### config.mk
export PLATFORM = asap7
export DESIGN_NAME = ppu_reg_ppustatus
export DESIGN_NICKNAME = d
export VERILOG_FILES = /design/src/rtl/ppu_reg_ppustatus.sv
export SDC_FILE = /design/constraint.sdc
export NUM_CORES = 1
export LEC_CHECK = 0
export BUFFER_PORTS_ARGS = -buffer_cell BUFx4_ASAP7_75t_R
export CAP_MARGIN = 20
export CORE_UTILIZATION = 30
export CORNER = TC
export DETAILED_ROUTE_END_ITERATION = 10
export MAX_ROUTING_LAYER = M5
export PLACE_DENSITY_LB_ADDON = 0.12
export SLEW_MARGIN = 10
export SYNTH_ARGS = -nofsm -noshare
export SYNTH_HDL_FRONTEND = slang
export SYNTH_SLANG_ARGS = --single-unit
export TNS_END_PERCENT = 10
### constraint.sdc
# times in ps, capacitances in fF
create_clock -name clk -period 200 [get_ports clk]
set_input_delay 40 -clock clk [delete_from_list [all_inputs] [get_ports clk]]
set_output_delay 40 -clock clk [all_outputs]
set_load 1 [all_outputs]
### src/rtl/ppu_reg_ppustatus.sv
// PPUSTATUS (0x2002): VBlank / sprite-0 hit / overflow flags, clear-on-read VBlank with
// the read-vs-set race window, write-toggle clear pulse and the active-low NMI output.
module ppu_reg_ppustatus #(
    parameter int NMI_SUPPRESS_CYCLES = 2
) (
    input  logic       clk,
    input  logic       rst_n,
    input  logic       ppustatus_read_en,
    input  logic [7:0] open_bus_in,
    input  logic       vblank_set,
    input  logic       prerender_clear,
    input  logic       sprite0_hit_set,
    input  logic       sprite_overflow_set,
    input  logic       nmi_enable,
    output logic [7:0] ppustatus_out,
    output logic       write_toggle_clear,
    output logic       vblank_flag,
    output logic       nmi_n,
    output logic [1:0] dbg_state
);

    localparam int CW = $clog2(NMI_SUPPRESS_CYCLES + 1);

    localparam logic [1:0] S_IDLE       = 2'd0;
    localparam logic [1:0] S_FRESH      = 2'd1;
    localparam logic [1:0] S_SET        = 2'd2;
    localparam logic [1:0] S_SUPPRESSED = 2'd3;

    generate
        if (NMI_SUPPRESS_CYCLES < 1) begin : g_bad_param
            $error("NMI_SUPPRESS_CYCLES must be at least 1");
        end
    endgenerate

    // Strobe semantics: ppustatus_read_en is a one-cycle pulse with no back-pressure; the
    // captured value appears on ppustatus_out the next cycle together with a one-cycle
    // write_toggle_clear pulse, and stays until the following read.
    logic [1:0]    r_state;
    logic [1:0]    w_state_nxt;
    logic [CW-1:0] r_cnt;
    logic [CW-1:0] w_cnt_nxt;
    logic          r_sprite0_hit;
    logic          r_overflow;
    logic          w_vblank;
    logic [CW-1:0] w_cnt_last;

    assign w_cnt_last  = CW'(NMI_SUPPRESS_CYCLES - 1);
    assign w_vblank    = (r_state == S_FRESH) || (r_state == S_SET);
    assign vblank_flag = w_vblank;
    assign dbg_state   = r_state;

    always_comb begin
        w_state_nxt = r_state;
        w_cnt_nxt   = r_cnt;
        if (prerender_clear) begin
            w_state_nxt = S_IDLE;
            w_cnt_nxt   = '0;
        end else begin
            case (r_state)
                S_IDLE: begin
                    if (vblank_set && ppustatus_read_en) begin
                        w_state_nxt = S_SUPPRESSED;
                    end else if (vblank_set) begin
                        w_state_nxt = S_FRESH;
                        w_cnt_nxt   = '0;
                    end
                end
                S_FRESH: begin
                    // A read inside the race window cancels this frame's NMI entirely.
                    if (ppustatus_read_en) begin
                        w_state_nxt = S_SUPPRESSED;
                    end else if (r_cnt == w_cnt_last) begin
                        w_state_nxt = S_SET;
                    end else begin
                        w_cnt_nxt = r_cnt + CW'(1);
                    end
                end
                S_SET: begin
                    if (ppustatus_read_en) begin
                        w_state_nxt = S_IDLE;
                    end
                end
                default: w_state_nxt = S_SUPPRESSED;
            endcase
        end
    end

    always_ff @(posedge clk) begin
        if (!rst_n) begin
            r_state            <= S_IDLE;
            r_cnt              <= '0;
            r_sprite0_hit      <= 1'b0;
            r_overflow         <= 1'b0;
            ppustatus_out      <= 8'h00;
            write_toggle_clear <= 1'b0;
            nmi_n              <= 1'b1;
        end else begin
            r_state            <= w_state_nxt;
            r_cnt              <= w_cnt_nxt;
            write_toggle_clear <= ppustatus_read_en;
            nmi_n              <= ~(nmi_enable && (w_state_nxt == S_SET));

            if (prerender_clear) begin
                r_sprite0_hit <= 1'b0;
                r_overflow    <= 1'b0;
            end else begin
                if (sprite0_hit_set)     r_sprite0_hit <= 1'b1;
                if (sprite_overflow_set) r_overflow    <= 1'b1;
            end

            if (ppustatus_read_en) begin
                ppustatus_out <= {w_vblank, r_sprite0_hit, r_overflow, open_bus_in[4:0]};
            end
        end
    end

endmodule

## Yosys cells after proc, flatten, opt, wreduce, memory -nomap -nowiden

Index checks and enable logic that the tools add are counted.
W data, S select, Z words.

| operators by class | value |
|---|---|
| $add $sub $neg | 1 |
| multiply operators | 0 |
| divide/modulo/power cells | 0 |
| order comparisons | 0 |
| eq/ne operators | 8 |
| shift-type cells | 0 |
| muxes and demuxes | 12 |
| bitwise logic cells | 2 |
| reductions and logical operators | 7 |

Operator list:

| kind | number |
|---|---|
| $mux W2 | 10 |
| $ne A2 B2 Y1 const B | 4 |
| $pmux W2 S3 | 1 |
| $reduce_and A5 Y1 | 1 |
| $eq A2 B1 Y1 const B | 2 |
| $eq A2 B2 Y1 const B | 2 |
| $pmux W2 S2 | 1 |
| $add A2 B1 Y2 const B | 1 |
| $logic_and A1 B1 Y1 | 2 |
| $logic_not A2 Y1 | 1 |
| $not A1 Y1 | 2 |
| $reduce_bool A2 Y1 | 1 |
| $reduce_or A2 Y1 | 1 |
| $logic_or A1 B1 Y1 | 1 |

| storage, ports and cells | value |
|---|---|
| register bits | 16 |
| latch bits | 0 |
| bits in writable memories | 0 |
| ROM bits | 0 |
| output and inout bits | 13 |
| memories | 0 |

## Longest topological paths before layout

Gate-level depths: netlist of run 1.

| depth | value |
|---|---|
| word-level depth | 8 |
| mapped depth | 5 |
| gate-level depth less buffers | 4 |

## Least setup slack after synthesis of run 1

Ideal clock, no wire load.

| timing path | value |
|---|---|
| path type | flip-flop to flip-flop |
| from | register r_state[1], in the netlist dbg_state[1] |
| to | register nmi_n |
| library setup time | 7.1 ps |
| data arrival time | 190.2 ps |
| path slack | 2.8 ps |
| stages on the path, launching flop included | 5 |
| path buffers | 0 |
| cell sequence | DFFHQNx1 INVx4 OR4x1 AO21x1 OR4x2 |

| between the ends | value |
|---|---|
| cells in the longest elaborated chain, start to end | 7 |
| elaborated cells between the ends (all ways) | 13 |
| classes of those cells | eq/ne: 3; mux: 7; bitwise: 1; reduce/logical: 2 |

RTL lines:

| element | line | source |
|---|---|---|
| start, declared | 38 | `logic [1:0] r_state;` |
| start signal, assigned | 98 | `r_state <= w_state_nxt;` |
| $mux W2, on equally long branches | 72, 63 |  |
| $mux W2, on equally long branches | 70, 61 |  |
| $pmux W2 S3 (*) | 59 | `case (r_state)` |
| $mux W2 (*) | 55 | `if (prerender_clear) begin` |
| $eq A2 B2 Y1 (*) | 101 | `nmi_n <= ~(nmi_enable && (w_state_nxt == S_SET));` |
| $logic_and A1 B1 Y1 (*) | 101 |  |
| $not A1 Y1 (*) | 101 |  |
| end signal, assigned | 101 |  |
| end, declared | 18 | `output logic nmi_n,` |

Mark *: on every way between the ends. The rest lies on a longest branch, timed or not.
A chain may end at the register's enable or synchronous reset.

## Worst setup path after layout of run 1

| timing path | value |
|---|---|
| from | register r_state[0], in the netlist dbg_state[0] |
| to | output port vblank_flag |

| between the ends | value |
|---|---|
| cells in the longest elaborated chain, start to end | 2 |
| elaborated cells between the ends (all ways) | 3 |
| classes of those cells | eq/ne: 2; reduce/logical: 1 |

RTL lines:

| element | line | source |
|---|---|---|
| $eq A2 B1 Y1 or $eq A2 B2 Y1 (tied branches) | 48 | `assign w_vblank = (r_state == S_FRESH) \|\| (r_state == S_SET);` |
| $logic_or A1 B1 Y1 (*) | 48 |  |
| end, declared | 17 | `output logic vblank_flag,` |

Marked as above.

==> impl_metrics.csv, run 1 <==
group,metric,value,unit
grt,grt_overflow,0,
worst_setup_path,cp-end-kind,"output pin",
floorplan,rows,21,
placed_design,gp_congestion,0.5110,
synthesis,synth_common_cells,"DFFHQNx1 (16), INVx1 (16), NAND2x1 (10), OA211x2 (10), AND3x1 (4)",
worst_setup_path,worst-path-max-fanout,4,
worst_setup_path,crit_arrival,173,ps
grt,grt_pass1_wl,287,µm
synthesis,postSynthAreaPerCell,0.1291,µm²
outcome,outcome,"complete, but fails checks",
synthesis,syn_area,9.944,µm²
timing,relSlewSlack,86.92,%
pwr,cellPowerDensity,12620,mW/mm²
timing,rsz0062_at_grt,"yes",
detailed_routing,wl_per_cell,1.144,µm
synthesis,yosys_warnings,1,
detailed_routing,ant_nets,0,
timing,worst_clock_skew,1.667,ps
worst_setup_path,crit_type,"reg -> out",
layout,drive_gt1_share,52.25,%
detailed_routing,m4_length,17,µm
detailed_routing,totalWireLength,175,µm
detailed_routing,dr.pass1.iters,2,
synthesis,synth-seq-area-share,46.92,%
outcome,violations,"setup timing",
timing,hold_viol,0,
worst_setup_path,crit_required,160,ps
detailed_routing,routed_via_density,4.725,
layout,area_delta_synth_final,49.85,%
clock_tree,clockBufferDepth,2,
timing,timing.final.crit_period,212.8,ps
clock_tree,clk_latency,42,ps
clock_tree,clock-sinks,16,
flow_run,maxCapViolations,0,
synthesis,ys_ff_latch,16,
detailed_routing,wl_m3,69,µm
clock_tree,cts_tree,"done",
grt,grt_pass1_vias,716,
timing,fmax,4699,MHz
detailed_routing,route.vias.total,723,
layout,num-fill-cells,178,
layout,multiInputGateArea,3.995,µm²
synthesis,synth.distinct_cells,19,
min_path,hold_path.class,"in -> reg",
floorplan,fp.dieW,7.757,µm
timing,setup-violations-final,5,
grt,grtUsageTotal,5.080,%
placed_design,port_buffers,25,
worst_setup_path,start_kind,"register",
placed_design,dpl_cell_area,14.19,µm²
layout,regArea,4.680,µm²
clock_tree,clk_pin_slew,28,ps
timing,worst_slack,-12.83,ps
pwr,irDropWorstVdd,5.938,mV
synthesis,syn_nets,93,
layout,finalCoreUtilization,45.91,%
clock_tree,cts_max_level,1,
synthesis,ys_top_cells_by_area,"DFFHQNx1 (47%), OA211x2 (12%), NAND2x1 (8.8%), INVx1 (7.0%), AND3x1 (3.5%)",
grt,grt_max_degree,14,
floorplan,coreArea,32.46,µm²
layout,final_area,14.90,µm²
detailed_routing,drt_iter0_markers,7,
synthesis,synth_top_flop_cell,"DFFHQNx1",
synthesis,synth_top_cell_area_share,46.92,%
synthesis,netlist_instances,77,
detailed_routing,drc_errors,0,
detailed_routing,highest_layer,"M5",
floorplan,io-pin-count,29,
placed_design,dpl.hpwl,136,µm
timing,fin_crit_sh,106.4,%
clock_tree,cts_inserted_buffers,3,
floorplan,initial_core_util,30.64,%
clock_tree,clockRootBuffer,"BUFx2",
floorplan,die_h,7.757,µm
layout,finalNonFillerCells,153,
synthesis,ys_async_sr_fraction,0,%
layout,insertedDiodeCount,0,
clock_tree,hold_buffers,0,
pwr,leakagePower,0.01454,µW
synthesis,synth_top_cell_by_area,"DFFHQNx1",
floorplan,dieArea,60.17,µm²
timing,tightest_slew,41.85,ps
placed_design,place_inst,148,
layout,nets,129,
detailed_routing,m2_length,76,µm
timing,drv_slew,0,
==> cell type report <==
class | count | share of cell area (%)
inverters | 19 | 6.849
flip-flops and latches | 16 | 31.41
repair buffers | 34 | 25.24
clock buffers | 3 | 1.468
multi-input cells | 39 | 26.81
well taps | 42 | 8.219
==> kinds of logic after synthesis <==
| logic type | share of synthesized area, % |
|---|---|
| AO/OA/AOI/OAI | 18.48 |
| XOR/XNOR | 1.613 |
| buffers and inverters | 12.90 |
| flip-flops | 46.92 |
| AND/OR/NAND/NOR | 20.09 |
==> path summary, 6_finish.rpt <==
kind / start / cells after the start / slack [ps] / end
min: sprite_overflow_set / 2 / 23 / r_overflow
max reg2reg: dbg_state[1] / 5 / -3 / r_cnt[0]
max: dbg_state[0] / 3 / -13 / vblank_flag
min reg2reg: r_overflow / 2 / 70 / r_overflow
==> repair_timing <==
item                       in CTS  in global routing
gates resized for setup         6                  2
setup buffers                   1                  2
cloned                          0                  0
pin swaps                       1                  2
setup endpoints to repair       4                  4
==> per-stage QoR <==
stage	hold slack (ps)	setup WS (ps)	TNS, ps	total power [µW]
4_1_cts	22.97	-18.43	-21.29	187.7
6_report	23.29	-12.83	-31.42	188.0
2_1_floorplan	50.84	2.754	0	126.3
5_1_grt	20.51	-18.53	-58.59	194.2
3_5_place_dp	70.39	1.703	0	145.1
3_3_place_gp	70.64	0.4366	0	145.2
==> where the power goes <==
group / switching [µW] / internal (µW)
clock network: 28.7 / 15.7
registers: 2.73 / 99.0
logic: 15.4 / 26.5
==> flip-flops by register name (all words and copies together), names as in the netlist <==
register	cells
ppustatus_out	8
dbg_state	2
r_cnt	2
nmi_n	1
r_overflow	1
r_sprite0_hit	1
write_toggle_clear	1
==> placed cells by master, fill, tap and decap left out <==
cell      synthesis  routed
AND2x2            3       3
AND3x1            4       4
AND5x1            1       1
AO21x1            3       3
AOI221x1          1       1
BUFx2             2       3
BUFx3             0       4
BUFx4             0      22
BUFx6f            0       8
DFFHQNx1         16      15
DFFHQNx2          0       1
INVx1            16      16
INVx4             2       2
INVx8             1       1
NAND2x1          10      10
NOR2x1            1       1
OA211x2          10      10
OA21x2            2       2
OR3x1             1       1
OR4x1             1       1
OR4x2             1       1
XOR2x2            1       1
==> per-layer routing <==
layer  up-vias  track usage (%)
M1         317                -
M4          15            1.471
M6           0                -
M3          41            6.725
M2         350            8.779
M5           0            2.398
M7           -                -
==> critical path, cell delays in order (launching register included) <==
cell      delay (ps)
DFFHQNx1          56
BUFx6f            23
XOR2x2            35
BUFx6f            17
Note: power is estimated with default switching activity, not from simulation.
==> inputs of run 2 (changes only) <==
Clock period 200 ps to 230 ps, I/O delays scaled along.
==> impl_metrics.csv, run 2 (synthesized netlist as in run 1, its figures left out) <==
group,metric,value,unit
outcome,outcome,"finished, final reports clean",
floorplan,dieArea,60.17,µm²
pwr,irDropWorstVdd,4.762,mV
placed_design,dpl_cell_area,13.54,µm²
clock_tree,cts_tree,"done",
pwr,leakagePower,0.01278,µW
worst_setup_path,start_kind,"register",
detailed_routing,totalWireLength,172,µm
pwr,internal_power,127.3,µW
layout,finalCoreUtilization,43.67,%
timing,rsz0062_at_grt,"no",
layout,drive_gt1_share,51.40,%
timing,worst_clock_skew,0.3490,ps
floorplan,rows,21,
placed_design,port_buffers,25,
timing,tightest_slew,43.15,ps
clock_tree,clockRootBuffer,"BUFx2",
layout,num-fill-cells,188,
clock_tree,hold_buffers,0,
layout,finalNonFillerCells,149,
grt,grt_pass1_wl,288,µm
detailed_routing,drc_errors,0,
flow_run,maxCapViolations,0,
placed_design,place_inst,142,
clock_tree,cts_inserted_buffers,3,
timing,setup-violations-final,0,
pwr,cellPowerDensity,11950,mW/mm²
grt,grtUsageTotal,5.078,%
worst_setup_path,cp-end-kind,"output pin",
layout,largest_reg_flops,8,
worst_setup_path,crit_type,"reg -> out",
timing,finalSetupTns,0,ps
detailed_routing,ant_nets,0,
layout,insertedDiodeCount,0,
worst_setup_path,crit_arrival,173,ps
worst_setup_path,slowest_delay,66,ps
grt,grt_pass1_vias,694,
grt,grt_max_degree,14,
layout,final_area,14.17,µm²
pwr,power_frac_comb,19.2,%
pwr,power_frac_clock,28.6,%
detailed_routing,dr.pass1.iters,2,
worst_setup_path,critical-path-top-delay-family,"flip-flops",
detailed_routing,wl_per_cell,1.154,µm
timing,relSlewSlack,86.52,%
clock_tree,clockBufferDepth,2,
worst_setup_path,crit_path_top_delay_cell,"DFFHQNx2",
clock_tree,cts_max_level,1,
layout,final_common_cell,"BUFx4",
clock_tree,clk_latency,44,ps
timing,hold_viol,0,
timing,fin_crit_sh,95.24,%
layout,nets,124,
detailed_routing,routed_via_density,4.926,
floorplan,coreArea,32.46,µm²
timing,drv_slew,0,
timing,timing.final.crit_period,219.1,ps
worst_setup_path,worst-path-max-fanout,6,
pwr,p_sw,41.99,µW
placed_design,gp_congestion,0.4930,
detailed_routing,route.vias.total,734,
layout,final_cell_mix,"BUFx4 (25), INVx1 (16), DFFHQNx1 (14)",
placed_design,dpl.hpwl,136.1,µm
layout,area_delta_synth_final,42.52,%
clock_tree,clk_pin_slew,29,ps
clock_tree,clock-sinks,16,
floorplan,fp.dieW,7.757,µm
timing,fmax,4565,MHz
min_path,hold_path.class,"in -> reg",
pwr,p_sw_share,24.80,%
detailed_routing,drt_iter0_markers,19,
grt,grt_overflow,0,
worst_setup_path,path_buf_inv,3,
worst_setup_path,crit_required,184,ps
floorplan,initial_core_util,30.64,%
layout,top_register,"ppustatus_out",
floorplan,die_h,7.757,µm
floorplan,io-pin-count,29,
pwr,pwr-share-seq,52.3,%
worst_setup_path,crit_chain,"BUFx3 -> INVx4 -> BUFx4",
[run 2: worst paths after layout]
check                                    startpoint      endpoint  slack, ps  depth (start not counted)
worst min-delay path            sprite_overflow_set    r_overflow         28                          2
worst max-delay path                   dbg_state[1]  dbg_state[1]         11                          3
worst min register to register           r_overflow    r_overflow         69                          2
worst max register to register         dbg_state[1]         nmi_n         24                          5
[run 2: layout make-up]
cell class                      count  area (µm²)  share of cell area (%)
Sequential cell                    16       4.695                   33.13
Multi-Input combinational cell     39       3.995                   28.19
Timing Repair Buffer               29       2.901                   20.47
Tap cell                           42       1.225                   8.642
Inverter                           19       1.021                   7.202
Clock buffer                        4      0.3353                   2.366
[run 2: per-stage QoR]
stage / setup slack (ps) / power (µW) / hold WS (ps)
floorplan: 32.75 / 109.9 / 56.84
global placement: 23.24 / 123.4 / 69.97
detailed placement: 22.97 / 123.5 / 69.93
CTS: 10.31 / 170.9 / 26.91
global route: 5.536 / 175.5 / 23.05
finish: 10.94 / 169.3 / 27.82
[run 2: routing by layer]
| layer | track usage [%] | wire length (µm) |
|---|---|---|
| M2 | 8.762 | 71 |
| M3 | 6.833 | 72 |
| M4 | 1.681 | 16 |
| M5 | 2.035 | 11 |
| M6 | - | 0 |
| M7 | - | 0 |
[run 2: what timing repair did]
action	in CTS	in global routing
setup buffers	3	0
setup endpoints to repair	1	0
gates resized for setup	2	0
[run 2: power groups by stage]
stage	clock (µW)	sequential, µW	combinational [µW]
floorplan	0	92.5	17.4
global placement	0	92.8	30.7
detailed placement	0	92.8	30.7
CTS	49.6	88.5	32.8
global route	52.8	88.7	34.0
finish	48.3	88.5	32.5
